--- config.mk ---
export PLATFORM = asap7
export DESIGN_NAME = sram_burst_ctrl_flat
export DESIGN_NICKNAME = d
export VERILOG_FILES = /design/src/rtl/sram_ctrl_pkg.sv /design/src/rtl/sram_burst_ctrl_if.sv /design/src/rtl/burst_addr_counter.sv /design/src/rtl/sram_burst_ctrl.sv /design/src/flat_wrapper.sv
export SDC_FILE = /design/constraint.sdc
export NUM_CORES = 1
export LEC_CHECK = 0
export ABC_AREA = 1
export BUFFER_PORTS_ARGS = -buffer_cell BUFx4_ASAP7_75t_R
export CAP_MARGIN = 10
export CELL_PAD_IN_SITES_DETAIL_PLACEMENT = 1
export CELL_PAD_IN_SITES_GLOBAL_PLACEMENT = 1
export CORE_ASPECT_RATIO = 2
export CORE_MARGIN = 0.75
export CORE_UTILIZATION = 45
export CORNER = WC
export CTS_CLUSTER_DIAMETER = 25
export CTS_CLUSTER_SIZE = 40
export DETAILED_ROUTE_END_ITERATION = 8
export GPL_TIMING_DRIVEN = 0
export PLACE_DENSITY_LB_ADDON = 0.1
export SYNTH_ARGS = -nofsm -noshare
export SYNTH_HDL_FRONTEND = slang
export SYNTH_SLANG_ARGS = --single-unit
--- constraint.sdc ---
# times in ps, capacitances in fF
create_clock -name clk -period 610 [get_ports clk]
set_clock_uncertainty 20 [all_clocks]
set_input_delay 61 -clock clk [delete_from_list [all_inputs] [get_ports clk]]
set_output_delay 61 -clock clk [all_outputs]
set_load 5 [all_outputs]
--- src/rtl/sram_ctrl_pkg.sv ---
// sram_ctrl_pkg: shared state encoding and read-latency bound for the SRAM burst sequencer
package sram_ctrl_pkg;
  typedef enum logic [1:0] {IDLE, ACCESS, DRAIN, DONE} state_t;
  localparam int RD_LAT_MAX = 4;
endpackage

--- src/rtl/sram_burst_ctrl_if.sv ---
// sram_burst_ctrl_if: request, SRAM strobe and status bundle between scheduler and sequencer
interface sram_burst_ctrl_if #(
  parameter int ADDR_W = 8,
  parameter int LEN_W  = 8
);
  logic              start;
  logic              dir;
  logic [ADDR_W-1:0] base_addr;
  logic [LEN_W-1:0]  burst_len;
  logic              data_ready;
  logic              abort;
  logic              sram_r_en;
  logic              sram_w_en;
  logic [ADDR_W-1:0] sram_addr;
  logic              rdata_valid;
  logic [LEN_W-1:0]  word_idx;
  logic              busy;
  logic              done;
  logic              aborted;
  modport master (
    output start, dir, base_addr, burst_len, data_ready, abort,
    input  sram_r_en, sram_w_en, sram_addr, rdata_valid, word_idx, busy, done, aborted
  );
  modport slave (
    input  start, dir, base_addr, burst_len, data_ready, abort,
    output sram_r_en, sram_w_en, sram_addr, rdata_valid, word_idx, busy, done, aborted
  );
endinterface

--- src/rtl/burst_addr_counter.sv ---
// burst_addr_counter: holds burst base/length and walks the word index, flagging the final word
module burst_addr_counter #(
  parameter int ADDR_W = 8,
  parameter int LEN_W  = 8
) (
  input  logic              clk,
  input  logic              n_rst,
  input  logic              load,
  input  logic              enable,
  input  logic [ADDR_W-1:0] base,
  input  logic [LEN_W-1:0]  len,
  output logic [ADDR_W-1:0] addr,
  output logic [LEN_W-1:0]  idx,
  output logic              last
);
  logic [ADDR_W-1:0] base_r;
  logic [LEN_W-1:0]  len_r;
  logic [LEN_W-1:0]  cnt;
  // load captures a new burst and clears the index; enable advances one word
  always_ff @(posedge clk or negedge n_rst)
    if (!n_rst) begin
      base_r <= '0;
      len_r  <= '0;
      cnt    <= '0;
    end else if (load) begin
      base_r <= base;
      len_r  <= len;
      cnt    <= '0;
    end else if (enable) cnt <= cnt + LEN_W'(1);
  assign addr = base_r + ADDR_W'(cnt);
  assign idx  = cnt;
  assign last = cnt == len_r - LEN_W'(1);
endmodule

--- src/rtl/sram_burst_ctrl.sv ---
// sram_burst_ctrl: issues a throttled burst of SRAM read/write strobes and tracks read latency
module sram_burst_ctrl
  import sram_ctrl_pkg::*;
#(
  parameter int ADDR_W = 8,
  parameter int LEN_W  = 8,
  parameter int RD_LAT = 1
) (
  input logic         clk,
  input logic         n_rst,
  sram_burst_ctrl_if.slave bus
);
  localparam int LAT     = RD_LAT > RD_LAT_MAX ? RD_LAT_MAX : RD_LAT;
  localparam bit HAS_LAT = LAT > 0;
  state_t            state;
  logic              dir_r;
  logic              busy_r;
  logic              done_r;
  logic              aborted_r;
  logic [ADDR_W-1:0] addr;
  logic [LEN_W-1:0]  idx;
  logic              last;
  logic              load;
  logic              fire;
  logic              rd_fire;
  logic              pend;
  logic              drain;
  assign load    = state == IDLE && bus.start && bus.burst_len != '0;
  assign fire    = state == ACCESS && bus.data_ready && !bus.abort;
  assign rd_fire = fire && dir_r;
  assign drain   = dir_r && HAS_LAT;
  burst_addr_counter #(.ADDR_W(ADDR_W), .LEN_W(LEN_W)) u_cnt (
    .clk(clk), .n_rst(n_rst), .load(load), .enable(fire),
    .base(bus.base_addr), .len(bus.burst_len), .addr(addr), .idx(idx), .last(last)
  );
  generate
    if (LAT == 0) begin : g_nolat
      assign bus.rdata_valid = rd_fire;
      assign pend = 1'b0;
    end else begin : g_lat
      logic [LAT-1:0] sr;
      // read-valid delay line; keeps shifting after abort so in-flight reads retire
      always_ff @(posedge clk or negedge n_rst)
        if (!n_rst) sr <= '0;
        else begin
          sr[0] <= rd_fire;
          for (int i = 1; i < LAT; i++) sr[i] <= sr[i-1];
        end
      // reads still in flight after this cycle's valid; DRAIN exits once none remain
      always_comb begin
        pend = 1'b0;
        for (int i = 0; i < LAT - 1; i++) pend = pend | sr[i];
      end
      assign bus.rdata_valid = sr[LAT-1];
    end
  endgenerate
  // burst sequencer with registered status flags
  always_ff @(posedge clk or negedge n_rst)
    if (!n_rst) begin
      state     <= IDLE;
      dir_r     <= 1'b0;
      busy_r    <= 1'b0;
      done_r    <= 1'b0;
      aborted_r <= 1'b0;
    end else
      case (state)
        IDLE:
          if (bus.start) begin
            dir_r  <= bus.dir;
            state  <= load ? ACCESS : DONE;
            busy_r <= load;
            done_r <= !load;
          end
        ACCESS:
          if (bus.abort) begin
            state     <= DONE;
            busy_r    <= 1'b0;
            done_r    <= 1'b1;
            aborted_r <= 1'b1;
          end else if (bus.data_ready && last) begin
            state  <= drain ? DRAIN : DONE;
            busy_r <= drain;
            done_r <= !drain;
          end
        DRAIN:
          if (bus.abort || !pend) begin
            state     <= DONE;
            busy_r    <= 1'b0;
            done_r    <= 1'b1;
            aborted_r <= bus.abort;
          end
        default:
          if (!bus.start) begin
            state     <= IDLE;
            done_r    <= 1'b0;
            aborted_r <= 1'b0;
          end
      endcase
  assign bus.sram_r_en = rd_fire;
  assign bus.sram_w_en = fire && !dir_r;
  assign bus.sram_addr = state == ACCESS ? addr : '0;
  assign bus.word_idx  = state == ACCESS ? idx : '0;
  assign bus.busy      = busy_r;
  assign bus.done      = done_r;
  assign bus.aborted   = aborted_r;
endmodule

--- src/flat_wrapper.sv ---
// flat-port wrapper written by rule: the top's interface ports become plain ports
module sram_burst_ctrl_flat import sram_ctrl_pkg::*;
#(
  parameter int ADDR_W = 8,
  parameter int LEN_W  = 8,
  parameter int RD_LAT = 1
)
  (clk, n_rst, bus_start, bus_dir, bus_base_addr, bus_burst_len, bus_data_ready, bus_abort, bus_sram_r_en, bus_sram_w_en, bus_sram_addr, bus_rdata_valid, bus_word_idx, bus_busy, bus_done, bus_aborted);
  sram_burst_ctrl_if #(.ADDR_W(ADDR_W), .LEN_W(LEN_W)) bus_i ();
  input logic clk;
  input logic n_rst;
  input wire logic [$bits(bus_i.start)-1:0] bus_start;
  input wire logic [$bits(bus_i.dir)-1:0] bus_dir;
  input wire logic [$bits(bus_i.base_addr)-1:0] bus_base_addr;
  input wire logic [$bits(bus_i.burst_len)-1:0] bus_burst_len;
  input wire logic [$bits(bus_i.data_ready)-1:0] bus_data_ready;
  input wire logic [$bits(bus_i.abort)-1:0] bus_abort;
  output wire logic [$bits(bus_i.sram_r_en)-1:0] bus_sram_r_en;
  output wire logic [$bits(bus_i.sram_w_en)-1:0] bus_sram_w_en;
  output wire logic [$bits(bus_i.sram_addr)-1:0] bus_sram_addr;
  output wire logic [$bits(bus_i.rdata_valid)-1:0] bus_rdata_valid;
  output wire logic [$bits(bus_i.word_idx)-1:0] bus_word_idx;
  output wire logic [$bits(bus_i.busy)-1:0] bus_busy;
  output wire logic [$bits(bus_i.done)-1:0] bus_done;
  output wire logic [$bits(bus_i.aborted)-1:0] bus_aborted;
  assign bus_i.start = bus_start;
  assign bus_i.dir = bus_dir;
  assign bus_i.base_addr = bus_base_addr;
  assign bus_i.burst_len = bus_burst_len;
  assign bus_i.data_ready = bus_data_ready;
  assign bus_i.abort = bus_abort;
  assign bus_sram_r_en = bus_i.sram_r_en;
  assign bus_sram_w_en = bus_i.sram_w_en;
  assign bus_sram_addr = bus_i.sram_addr;
  assign bus_rdata_valid = bus_i.rdata_valid;
  assign bus_word_idx = bus_i.word_idx;
  assign bus_busy = bus_i.busy;
  assign bus_done = bus_i.done;
  assign bus_aborted = bus_i.aborted;
  sram_burst_ctrl #(.ADDR_W(ADDR_W), .LEN_W(LEN_W), .RD_LAT(RD_LAT)) u_core (.clk(clk), .n_rst(n_rst), .bus(bus_i));
endmodule
==> key figures, run 1 <==
Detailed routing
  • Vias per cell: ~5.4
  • Total Wirelength: approximately 760 um
  • Wire length per cell after detailed routing: around 1.6 um
  • DRC: 0
  • M3 routed WL: between 400 and 500 um
  • Length of routed wiring on M2: about 220 um
  • DRT Pass-1 Iters: 2
  • Routed length on M4: ~40 um
  • Initial detailed-routing violation count: 13
  • Final antenna-violating net count: 0
  • Total number of vias: about 2,600

Global route
  • Total routing resource utilization after global routing: under 10%
  • Maximum number of pins on one net before global-route repair: 20
  • Number of global-route vias before repair: ~2,700
  • Global-route wire length before repair: approximately 1.2 mm
  • Total global routing overflow: 0

Worst setup path
  • Endpoint class of the critical path: output pin
  • Worst reg2reg setup slack: between 100 and 150 ps
  • Worst path required time: approximately 530 ps
  • Arrival time worst endpoint: between 500 and 600 ps
  • Worst flop-to-flop path startpoint: u_core.u_cnt.idx[1]$_DFFE_PN0P_
  • Nature of the critical path startpoint: register
  • Worst-path maximum fanout: 2
  • Cell mode on critical path: NOR2x1
  • Standard cell with the maximum stage delay on the critical path: DFFASRHQNx1
  • Critical path cell sequence: NOR2x1, INVx2, OA21x2, OAI22x1, FAx1, NOR2x1, INVx1, AO22x2, XOR2x2, NOR2x1, BUFx6f
  • Endpoint of the worst-slack reg-to-reg timing path: u_core.state[0]$_DFFE_PN0P_
  • Critical path class: register to output pin
  • Depth of the worst register-to-register path: 11
  • Maximum single-stage delay on the critical path: between 100 and 150 ps

Run
  • Number of max-cap violations: 0

Hold path
  • Hold Startpoint: bus_burst_len[6]
  • Worst hold path type: input pin to register
  • Number of stages on the worst hold path: 2
  • Min-Delay Endpoint: u_core.u_cnt.len_r[6]$_DFFE_PN0P_

STA
  • # setup viols final: 0
  • Slew @ Worst Pin: approximately 120 ps
  • Setup repair after global routing missed its margin: yes
  • Fraction of the cycle the final worst path needs: ~99%
  • Post-layout minimum cycle time: about 600 ps
  • Slack of the critical path: 3.877 ps
  • Fmax: around 1.6 GHz
  • Number of pins with negative max-slew slack in the final report: 0
  • Worst Hold Slack: 2.035 ps
  • Setup TNS after final layout: 0 ps
  • Worst-case headroom to the max-slew limit: a little over three fifths
  • Number of hold-slack violations in the final timing report: 0

Final layout
  • Final instance area: approximately 47 sq um
  • Ant. Diodes: 0
  • Share of post-route cells with drive strength above 1: 35.62%
  • Synthesis-to-layout area growth: 34.52%
  • Final Net Count: around 420

Synth
  • Flops & latches, synth: 31
  • Simple-Gate Fraction of Synth Area: between 30% and 40%
  • Combinational family with the most area after synthesis: simple AND/OR/NAND/NOR gates
  • Async set-reset flop share out of synthesis: 100.0%
  • Number of library cell types mapped by synthesis: 29
  • Parity-gate share of the synthesized area counting xor and xnor cells: approximately 8.4%
  • Adder-cell share of the synthesized area: about 1.2%
  • Syn. warnings: 1
  • Mean area per synthesized cell: 0.1264 sq um
  • Fraction of the yosys area taken by sequential cells: between 30 and 40%
  • Commonest register cell after synthesis: DFFASRHQNx1
  • Cell count after synthesis: roughly 280
  • Area fraction in compound gates after synthesis: 15.10%
  • Mapped cell area: between 30 and 40 sq um

Floorplanning
  • Core outline area: 74.80 sq um
  • Die width: between 7 and 8 um
  • Chip Height: about 14 um
  • Number of standard-cell rows in the floorplan: 45
  • Count of pins on the block boundary: 44
  • Die Footprint: between 100 and 150 sq um
  • Initial core utilization: between 40% and 50%

CTS
  • Buffer levels on the longest clock path: 2
  • TritonCTS clock tree: done
  • CTS root buffer: BUFx4
  • Clock network latency to the later pin of the worst-skew pair: 80 ps
  • H-tree Lvls: 2
  • Clock-pin slew reported for the worst setup and hold paths after clock tree synthesis: roughly 34 ps
  • Clock buffers created by TritonCTS: 5
  • Number of sinks handled by clock tree synthesis: 31

Power
  • Power per unit of standard cell area: about 8400 nW/um^2
  • Standby leakage power: 503.5 nW
  • Largest vdd supply drop: 1657 uV
  • Power Total: just under 0.0004 W

Placement
  • Last weighted congestion value of the routability-driven placer: between 0.5 and 0.6
  • PortBufs: between 40 and 50
  • Placed wire-length estimate after detailed placement: 595.2 um
  • Worst slack, placed: ~30 ps
  • Placed standard-cell area: between 40 and 50 sq um

Run status
  • Outcome: completed
## cell type report
cell class / instances / area (sq um)
fillers: 617 / 28.04
multi-input cells: 190 / 20.06
flip-flops and latches: 31 / 11.75
repair buffers: 81 / 7.173
well taps: 90 / 2.624
inverters: 40 / 1.779
tie cells: 31 / 1.356
plain buffers: 12 / 1.123
clock buffers: 6 / 0.7144
clock inverters: 2 / 0.1750
## flip-flops by register name, indices dropped and copies added, names as in the netlist
signal,flops
u_core.bus.busy,1
u_core.state,2
u_core.bus.rdata_valid,1
u_core.u_cnt.len_r,8
u_core.u_cnt.idx,8
u_core.bus.done,1
u_core.dir_r,1
u_core.u_cnt.base_r,8
u_core.bus.aborted,1
## worst max-delay path by stage
stage                                    start               end  cells past startpoint
6_report       u_core.u_cnt.idx[0]$_DFFE_PN0P_  bus_sram_addr[6]                     11
5_1_grt        u_core.u_cnt.idx[0]$_DFFE_PN0P_  bus_sram_addr[6]                     11
4_1_cts        u_core.u_cnt.idx[1]$_DFFE_PN0P_  bus_sram_addr[6]                     10
3_5_place_dp   u_core.u_cnt.idx[1]$_DFFE_PN0P_  bus_sram_addr[6]                     10
3_3_place_gp   u_core.u_cnt.idx[1]$_DFFE_PN0P_  bus_sram_addr[6]                     10
2_1_floorplan  u_core.u_cnt.idx[1]$_DFFE_PN0P_  bus_sram_addr[6]                      9
## per-stage QoR
step | utilization (%) | instances
2_1_floorplan | - | 305
3_3_place_gp | 57.47 | 437
3_5_place_dp | 57.47 | 437
4_1_cts | 60.84 | 465
5_1_grt | 62.51 | 483
6_report | 62.51 | 483
## placed cells by master, fill, tap and decap left out, drive strengths merged
cell,n
AND2,8
AND3,29
AO21,24
AO22,3
AO31,1
AOI21,6
BUF,99
DFFASRHQN,31
FA,2
INV,42
NAND2,24
NAND3,7
NOR2,46
OA21,5
OAI21,10
OAI22,1
OR3,4
OR4,2
TIEHI,31
XNOR2,5
XOR2,13
## worst max-delay path: cells and delay by family (launching register included)
family / cells / cell delay, ps
XOR/XNOR: 1 / 50
flip-flops: 1 / 107
AND/OR/NAND/NOR: 3 / 71
AO/OA/AOI/OAI: 3 / 100
adder cells (fa/ha/maj): 1 / 44
buffers and inverters: 3 / 72
## per-layer routing
layer	track usage (%)	vias to the layer above	share of wire (%)
M4	1.983	28	5.2
M5	3.031	0	2.9
M3	23.21	93	62
M6	0	0	0
M1	-	1065	-
M2	15.56	1440	29
M7	0	-	0
## Yosys cell counts (4+ instances only)
master,n,area share [%]
BUFx3,4,1.0
AO21x1,24,6.0
XNOR2x2,4,1.8
AND3x1,29,7.3
BUFx2,7,1.5
NAND2x2,4,1.7
INVx1,38,4.8
NOR2x1,44,11
DFFASRHQNx1,31,34
AOI21x1,6,2.0
OR3x1,4,1.0
OA21x2,5,1.5
NAND3x1,7,3.2
OAI21x1,10,3.4
NAND2x1,20,5.0
AND2x2,7,1.8
XOR2x2,11,5.1
## where the power goes
part | total (W) | switching [W] | internal [W]
sequential | 0.0000906 | 0.0000195 | 0.0000711
clock | 0.0000366 | 0.0000183 | 0.0000182
combinational | 0.000264 | 0.000138 | 0.000126
## logic make-up after synthesis
kind of cell,after synthesis
other,1
buffers and inverters,53
AOI/OAI and AO/OA,50
adders and majority gates,2
DFF,31
xor gates and xnor gates,18
and+or+nand+nor,120
## timing repair
item | 4_1_cts | 5_1_grt
pin swaps | 5 | 7
setup buffers | 7 | 12
gates resized for setup | 5 | 1
gates cloned | 0 | 0
endpoints found under the hold margin | 41 | 7
hold buffers | 13 | 7
endpoints found under the setup margin | 1 | 2
Note: power is estimated with default switching activity, not from simulation.
==> inputs of run 2 (changes only) <==
--- a/config.mk
+++ b/config.mk
@@ -5,7 +5,6 @@
 export SDC_FILE = /design/constraint.sdc
 export NUM_CORES = 1
 export LEC_CHECK = 0
-export ABC_AREA = 1
 export BUFFER_PORTS_ARGS = -buffer_cell BUFx4_ASAP7_75t_R
 export CAP_MARGIN = 10
 export CELL_PAD_IN_SITES_DETAIL_PLACEMENT = 1
@@ -19,6 +18,7 @@
 export DETAILED_ROUTE_END_ITERATION = 8
 export GPL_TIMING_DRIVEN = 0
 export PLACE_DENSITY_LB_ADDON = 0.1
+export RECOVER_POWER = 50
 export SYNTH_ARGS = -nofsm -noshare
 export SYNTH_HDL_FRONTEND = slang
 export SYNTH_SLANG_ARGS = --single-unit
==> run 2 against run 1 <==
- the run now ends with setup timing unresolved
- register-to-register slack lost 70 ps
- die area fell by 8.5%
- largest cell class unchanged
- highest routed layer unchanged
- count of clock-buffer cells in the layout up 2
- final cell count shrank 17%
- largest power group unchanged
- critical endpoint unchanged
==> key figures, run 2 <==
Final layout
  • Most common cell after layout, fill and taps aside: BUFx4
  • Final instance area: 41.20 sq um
  • Layout Cells excl Fill: around 400
  • Ant. Diodes: 0
  • Synthesis-to-layout area growth: 31.69%
  • Fill cell total of the finished layout: between 500 and 600
  • Final Net Count: between 300 and 400
  • Share of post-route cells with drive strength above 1: around 43%
  • Most used cells in the layout excluding fill and tap cells: 45 x BUFx4, 31 x DFFASRHQNx1, 31 x TIEHIx1, 22 x NAND2x1, 22 x BUFx2

Global route
  • Maximum number of pins on one net before global-route repair: 32
  • Number of global-route vias before repair: 2,347
  • Total routing resource utilization after global routing: 9.302%
  • Global-route wire length before repair: between 1 and 1.5 mm
  • Total global routing overflow: 0

Placement
  • Placed wire-length estimate after detailed placement: around 550 um
  • Placed standard-cell area: roughly 39 sq um
  • Worst slack, placed: -30.26 ps
  • PortBufs: 43
  • Last weighted congestion value of the routability-driven placer: between 0.5 and 0.6
  • Number of placed cells counting well taps: ~380

Worst setup path
  • Arrival time worst endpoint: approximately 550 ps
  • Nature of the critical path startpoint: register
  • Worst-path maximum fanout: 2
  • Endpoint class of the critical path: output pin
  • Critical path class: register to output pin
  • Standard cell with the maximum stage delay on the critical path: DFFASRHQNx1
  • Cell mode on critical path: MAJx2
  • Critical path cell sequence: OR2x2, OAI21x1, NAND2x1, MAJx2, INVx2, FAx1, MAJx2, MAJx2, XNOR2x2, AND2x4, BUFx6f
  • Worst path required time: approximately 530 ps
  • Maximum single-stage delay on the critical path: roughly 100 ps

Run
  • Number of max-cap violations: 0

Synth
  • Async set-reset flop share out of synthesis: 100.0%
  • Mean area per synthesized cell: 0.1409 sq um
  • Fraction of the yosys area taken by sequential cells: around 38%
  • Number of library cell types mapped by synthesis: 39
  • Flops & latches, synth: 31
  • Most repeated cell in the gate-level netlist after synthesis: DFFASRHQNx1
  • Cell count after synthesis: between 200 and 250
  • Syn. warnings: 1
  • Most common library cells after synthesis: 31 x DFFASRHQNx1, 22 x NAND2x1, 21 x AND3x1, 18 x INVx1, 18 x OA21x2
  • Area share of the largest cell type after synthesis: a little under two fifths
  • Cell types occupying the most area after synthesis: DFFASRHQNx1 38%, XNOR2x2 6.7%, NAND2x1 6.2%
  • Commonest register cell after synthesis: DFFASRHQNx1
  • Largest area contributor in the netlist: DFFASRHQNx1
  • Mapped cell area: around 31 sq um

STA
  • Number of pins with negative max-slew slack in the final report: 0
  • Number of hold-slack violations in the final timing report: 0
  • Worst Hold Slack: approximately 3.8 ps
  • Fraction of the cycle the final worst path needs: 103.9%
  • Fmax: around 1.6 GHz
  • Slew @ Worst Pin: 214.8 ps
  • Setup repair after global routing missed its margin: yes
  • Slack of the critical path: -23.62 ps
  • # setup viols final: 2
  • Post-layout minimum cycle time: between 600 and 700 ps
  • Worst-case headroom to the max-slew limit: 32.87%

Detailed routing
  • Length of routed wiring on M2: roughly 210 um
  • Wire length per cell after detailed routing: about 1.7 um
  • Initial detailed-routing violation count: between 50 and 60
  • Final antenna-violating net count: 0
  • DRC: 0
  • Vias per cell: about 5.8
  • Total number of vias: about 2,300
  • M3 routed WL: roughly 420 um
  • Routed length on M4: approximately 43 um
  • DRT Pass-1 Iters: 2
  • Total Wirelength: 696 um

CTS
  • Number of sinks handled by clock tree synthesis: 31
  • TritonCTS clock tree: done
  • Buffer levels on the longest clock path: 2
  • Clock network latency to the later pin of the worst-skew pair: a little under 80 ps
  • H-tree Lvls: 2
  • Clock-pin slew reported for the worst setup and hold paths after clock tree synthesis: between 30 and 40 ps
  • Clock buffers created by TritonCTS: 5
  • CTS root buffer: BUFx4

Run status
  • Violations in the final reports: setup timing
  • Outcome: finished, violations left

Floorplanning
  • Die Footprint: 98.31 sq um
  • Initial core utilization: a little under half
  • Core outline area: approximately 70 sq um
  • Number of standard-cell rows in the floorplan: 43
  • Count of pins on the block boundary: 44
  • Chip Height: between 10 and 15 um
  • Die width: ~7.4 um

Power
  • Power per unit of standard cell area: roughly 9300 nW/um^2
  • Largest vdd supply drop: 4678 uV
  • Standby leakage power: about 450 nW
  • Power Total: 0.0003851 W

Hold path
  • Worst hold path type: input pin to register
==> run 2: cell count changes after synthesis, moves of 9 or more <==
cell     before  now
OA21x2        5   18
XNOR2x2       4   13
NOR2x1       44   11
INVx1        38   18
AO21x1       24   12
==> run 2: area by class of cell <==
type                            instances  area (sq um)  share of cell area (%)
Inverter                               18        0.8019                   1.946
Sequential cell                        31         11.75                   28.52
Multi-Input combinational cell        159         17.51                   42.50
Buffer                                 12         1.166                   2.831
Timing Repair Buffer                   54         5.249                   12.74
Clock buffer                            8        0.8602                   2.088
Tie cell                               31         1.356                   3.291
Tap cell                               86         2.508                   6.086
==> run 2: per-stage QoR <==
| step | setup TNS (ps) | util (%) |
|---|---|---|
| after global placement | -26.56 | 57.80 |
| after detailed placement | -34.88 | 57.80 |
| after global routing | -73.77 | 60.29 |
| after CTS | -42.79 | 59.93 |
| final | -31.57 | 60.29 |
| after floorplan | 0 | - |
==> run 2: metal layers <==
layer | global-route usage [%] | vias up | part of all wire, %
M7 | 0 | - | 0
M6 | 0 | 0 | 0
M5 | 3.133 | 0 | 3.0
M4 | 2.371 | 26 | 6.2
M3 | 22.58 | 100 | 60
M2 | 16.28 | 1308 | 30
M1 | - | 895 | -
==> run 2: cell families (layout without fill, tap and decap cells) <==
group,Yosys count,count (layout),share of synthesized area (%)
other cells,1,31,0.1398
xor+xnor,23,23,11.88
compound gates,47,47,16.54
buf+inv,31,92,6.524
simple gates,84,84,24.79
flops,31,31,37.56
fa+ha+maj,5,5,2.563
==> run 2: power by group <==
group	internal (W)	switching [W]	total, W
logic	0.000137	0.000114	0.000251
registers	0.0000763	0.0000221	0.0000985
clock network	0.0000194	0.0000163	0.0000357
==> run 2: final timing paths <==
path / startpoint / to / slack (ps) / depth (start not counted)
setup / recovery: u_core.u_cnt.base_r[0]$_DFFE_PN0P_ / bus_sram_addr[6] / -24 / 11
hold / removal: bus_base_addr[0] / u_core.u_cnt.base_r[0]$_DFFE_PN0P_ / 4 / 2
setup reg to reg: u_core.u_cnt.idx[0]$_DFFE_PN0P_ / u_core.u_cnt.idx[7]$_DFFE_PN0P_ / 45 / 7
hold reg to reg: u_core.bus.busy$_DFFE_PN0P_ / u_core.bus.busy$_DFFE_PN0P_ / 68 / 1
max in group asynchronous: n_rst / u_core.u_cnt.base_r[7]$_DFFE_PN0P_ / 476 / 3
min in group asynchronous: n_rst / u_core.u_cnt.base_r[0]$_DFFE_PN0P_ / 42 / 3
==> run 2: worst max-delay path: cells and delay by family (launching register included) <==
family,cells,cell delay [ps]
fa+ha+maj,4,173
flops,1,100
simple gates,3,97
xor+xnor,1,44
buf+inv,2,42
compound gates,1,17
==> run 2: timing repair <==
item	CTS	global route
endpoints found under the hold margin	31	3
hold buffers	1	2
endpoints found under the setup margin	4	2
resized for setup	6	0
setup buffers	6	2
pin swaps	6	0
==> inputs of run 3 (changes only) <==
--- a/config.mk
+++ b/config.mk
@@ -11,7 +11,7 @@
 export CELL_PAD_IN_SITES_GLOBAL_PLACEMENT = 1
 export CORE_ASPECT_RATIO = 2
 export CORE_MARGIN = 0.75
-export CORE_UTILIZATION = 45
+export CORE_UTILIZATION = 40
 export CORNER = WC
 export CTS_CLUSTER_DIAMETER = 25
 export CTS_CLUSTER_SIZE = 40
==> run 3 against run 2 <==
- the flow still finishes with violations (setup timing)
- critical path depth did not move
- final area increased by 0.64%
- worst hold slack better by 1.4 ps
- count of clock-buffer cells in the layout unchanged
- global-route usage fell by 0.80 points
- maximum frequency is essentially flat
- utilization is 6.5 points lower
- combinational power is essentially flat
- die area grew 10%
- largest cell class unchanged
- via count grew 0.86%
==> key figures, run 3 (synthesized netlist as in run 2, its figures left out) <==
Detailed routing
  • Vias per cell: 5.800
  • DRT Pass-1 Iters: 3
  • Final antenna-violating net count: 0
  • Total number of vias: 2,349
  • Routed length on M4: 35 um
  • DRC: 0
  • M3 routed WL: just over 400 um
  • Total Wirelength: 698 um
  • Length of routed wiring on M2: 235 um
  • Wire length per cell after detailed routing: 1.723 um
  • Initial detailed-routing violation count: 40

Final layout
  • Ant. Diodes: 0
  • Synthesis-to-layout area growth: 32.52%
  • Final Net Count: around 340
  • Most used cells in the layout excluding fill and tap cells: 45 x BUFx4, 31 x DFFASRHQNx1, 31 x TIEHIx1, 22 x NAND2x1, 21 x AND3x1
  • Most common cell after layout, fill and taps aside: BUFx4
  • Post-layout util: between 50 and 60%
  • Share of post-route cells with drive strength above 1: a little over two fifths

Floorplanning
  • Core outline area: about 77 sq um
  • Number of standard-cell rows in the floorplan: between 40 and 50
  • Die width: ~7.8 um
  • Initial core utilization: between 40% and 50%
  • Die Footprint: between 100 and 150 sq um
  • Chip Height: between 10 and 15 um
  • Count of pins on the block boundary: 44

Worst setup path
  • Standard cell with the maximum stage delay on the critical path: DFFASRHQNx1
  • Endpoint class of the critical path: output pin
  • Largest delay contributor family on the critical path: XOR/XNOR gates
  • Worst path required time: 529 ps
  • Worst reg2reg setup slack: ~48 ps
  • Worst flop-to-flop path startpoint: u_core.u_cnt.idx[1]$_DFFE_PN0P_
  • Nature of the critical path startpoint: register
  • Critical path class: register to output pin
  • Arrival time worst endpoint: approximately 550 ps
  • Total stage count of the critical path: 11
  • Depth of the worst register-to-register path: 8
  • Critical path cell sequence: OR2x2, OAI21x1, NAND2x1, MAJx2, INVx2, FAx1, BUFx3, XOR2x2, XNOR2x2, AND2x4, BUFx6f
  • Count of buffer and inverter cells on the critical path: 3
  • Worst-path maximum fanout: 2
  • Critical path origin: u_core.u_cnt.base_r[0]$_DFFE_PN0P_
  • Maximum single-stage delay on the critical path: 99 ps

Global route
  • Total global routing overflow: 0
  • Total routing resource utilization after global routing: under 10%
  • Maximum number of pins on one net before global-route repair: 32
  • Number of global-route vias before repair: between 2,000 and 2,500
  • Global-route wire length before repair: roughly 1.1 mm

Power
  • Standby leakage power: around 450 nW
  • Power per unit of standard cell area: a little over 9000 nW/um^2
  • Largest vdd supply drop: 1574 uV

STA
  • Fraction of the cycle the final worst path needs: 103.9%
  • Number of hold-slack violations in the final timing report: 0
  • Post-layout minimum cycle time: between 600 and 700 ps
  • Fmax: between 1.5 and 2 GHz
  • Worst-case headroom to the max-slew limit: a little under a third
  • Number of pins with negative max-slew slack in the final report: 0
  • Slack of the critical path: -23.64 ps
  • Worst Hold Slack: 5.162 ps
  • Setup repair after global routing missed its margin: yes
  • # setup viols final: 2
  • Slew @ Worst Pin: between 200 and 250 ps

Run status
  • Outcome: finished, violations left
  • Violations in the final reports: setup timing

CTS
  • Number of sinks handled by clock tree synthesis: 31
  • Clock-pin slew reported for the worst setup and hold paths after clock tree synthesis: 30 ps
  • Buffer levels on the longest clock path: 2
  • Clock network latency to the later pin of the worst-skew pair: roughly 78 ps
  • Clock buffers created by TritonCTS: 5
  • H-tree Lvls: 2
  • CTS root buffer: BUFx4
  • TritonCTS clock tree: done

Hold path
  • Number of stages on the worst hold path: 2
  • Worst hold path type: input pin to register
  • Hold Startpoint: bus_base_addr[6]

Placement
  • PortBufs: 43
  • Last weighted congestion value of the routability-driven placer: 0.5001
  • Placed wire-length estimate after detailed placement: 534.7 um
  • Worst slack, placed: -27.50 ps

Run
  • Number of max-cap violations: 0
[run 3: metrics by stage]
step	area, sq um	setup TNS [ps]	std cells	power [W]
6_report	41.47	-44.07	405	0.0003871
5_1_grt	41.47	-80.23	405	0.0004024
4_1_cts	41.16	-56.22	401	0.0003856
3_5_place_dp	39.67	-27.50	387	0.0003416
3_3_place_gp	39.67	-26.17	387	0.0003383
2_1_floorplan	32.60	0	252	0.0002984
[run 3: final timing paths]
| check | end |
|---|---|
| worst max-delay path | bus_sram_addr[4] |
| worst min-delay path | u_core.u_cnt.base_r[6]$_DFFE_PN0P_ |
| worst max register to register | u_core.bus.done$_DFFE_PN0P_ |
| worst min register to register | u_core.bus.busy$_DFFE_PN0P_ |
| max in group asynchronous | u_core.u_cnt.base_r[3]$_DFFE_PN0P_ |
| min in group asynchronous | u_core.bus.rdata_valid$_DFF_PN0_ |
[run 3: layout make-up]
class	count	area, sq um
Buffer	12	1.166
Clock buffer	8	0.9331
Fill cell	593	35.66
Inverter	18	0.8019
Multi-Input combinational cell	159	17.51
Sequential cell	31	11.75
Tap cell	92	2.683
Tie cell	31	1.356
Timing Repair Buffer	54	5.263
[run 3: repair_timing]
| action | CTS | global route |
|---|---|---|
| endpoints found under the hold margin | 31 | 1 |
| hold buffers | 1 | 1 |
| setup buffers | 6 | 3 |
| endpoints found under the setup margin | 3 | 2 |
| pin swaps | 4 | 1 |
| gates resized for setup | 5 | 1 |
[run 3: routing by layer]
layer,GRT usage (%),part of all wire (%)
M6,0,0
M2,16.01,34
M4,2.005,5.0
M7,0,0
M3,19.83,58
M5,3.082,3.3
[run 3: worst register-to-register path: stages, from the launching register on]
cell and delay [ps]:
DFFASRHQNx1 101, BUFx6f 37, BUFx2 42, XOR2x2 45, OR4x2 69, AO32x1 57
OR5x1 88, NAND2x2 36, OA21x2 38
[run 3: report_power, final]
group	internal [W]	leakage [nW]	total (W)	switching, W
sequential	0.0000764	75.5	0.0000986	0.0000222
clock	0.0000214	15.8	0.0000371	0.0000157
combinational	0.000138	358	0.000251	0.000113
total	0.000235	450	0.000387	0.000151
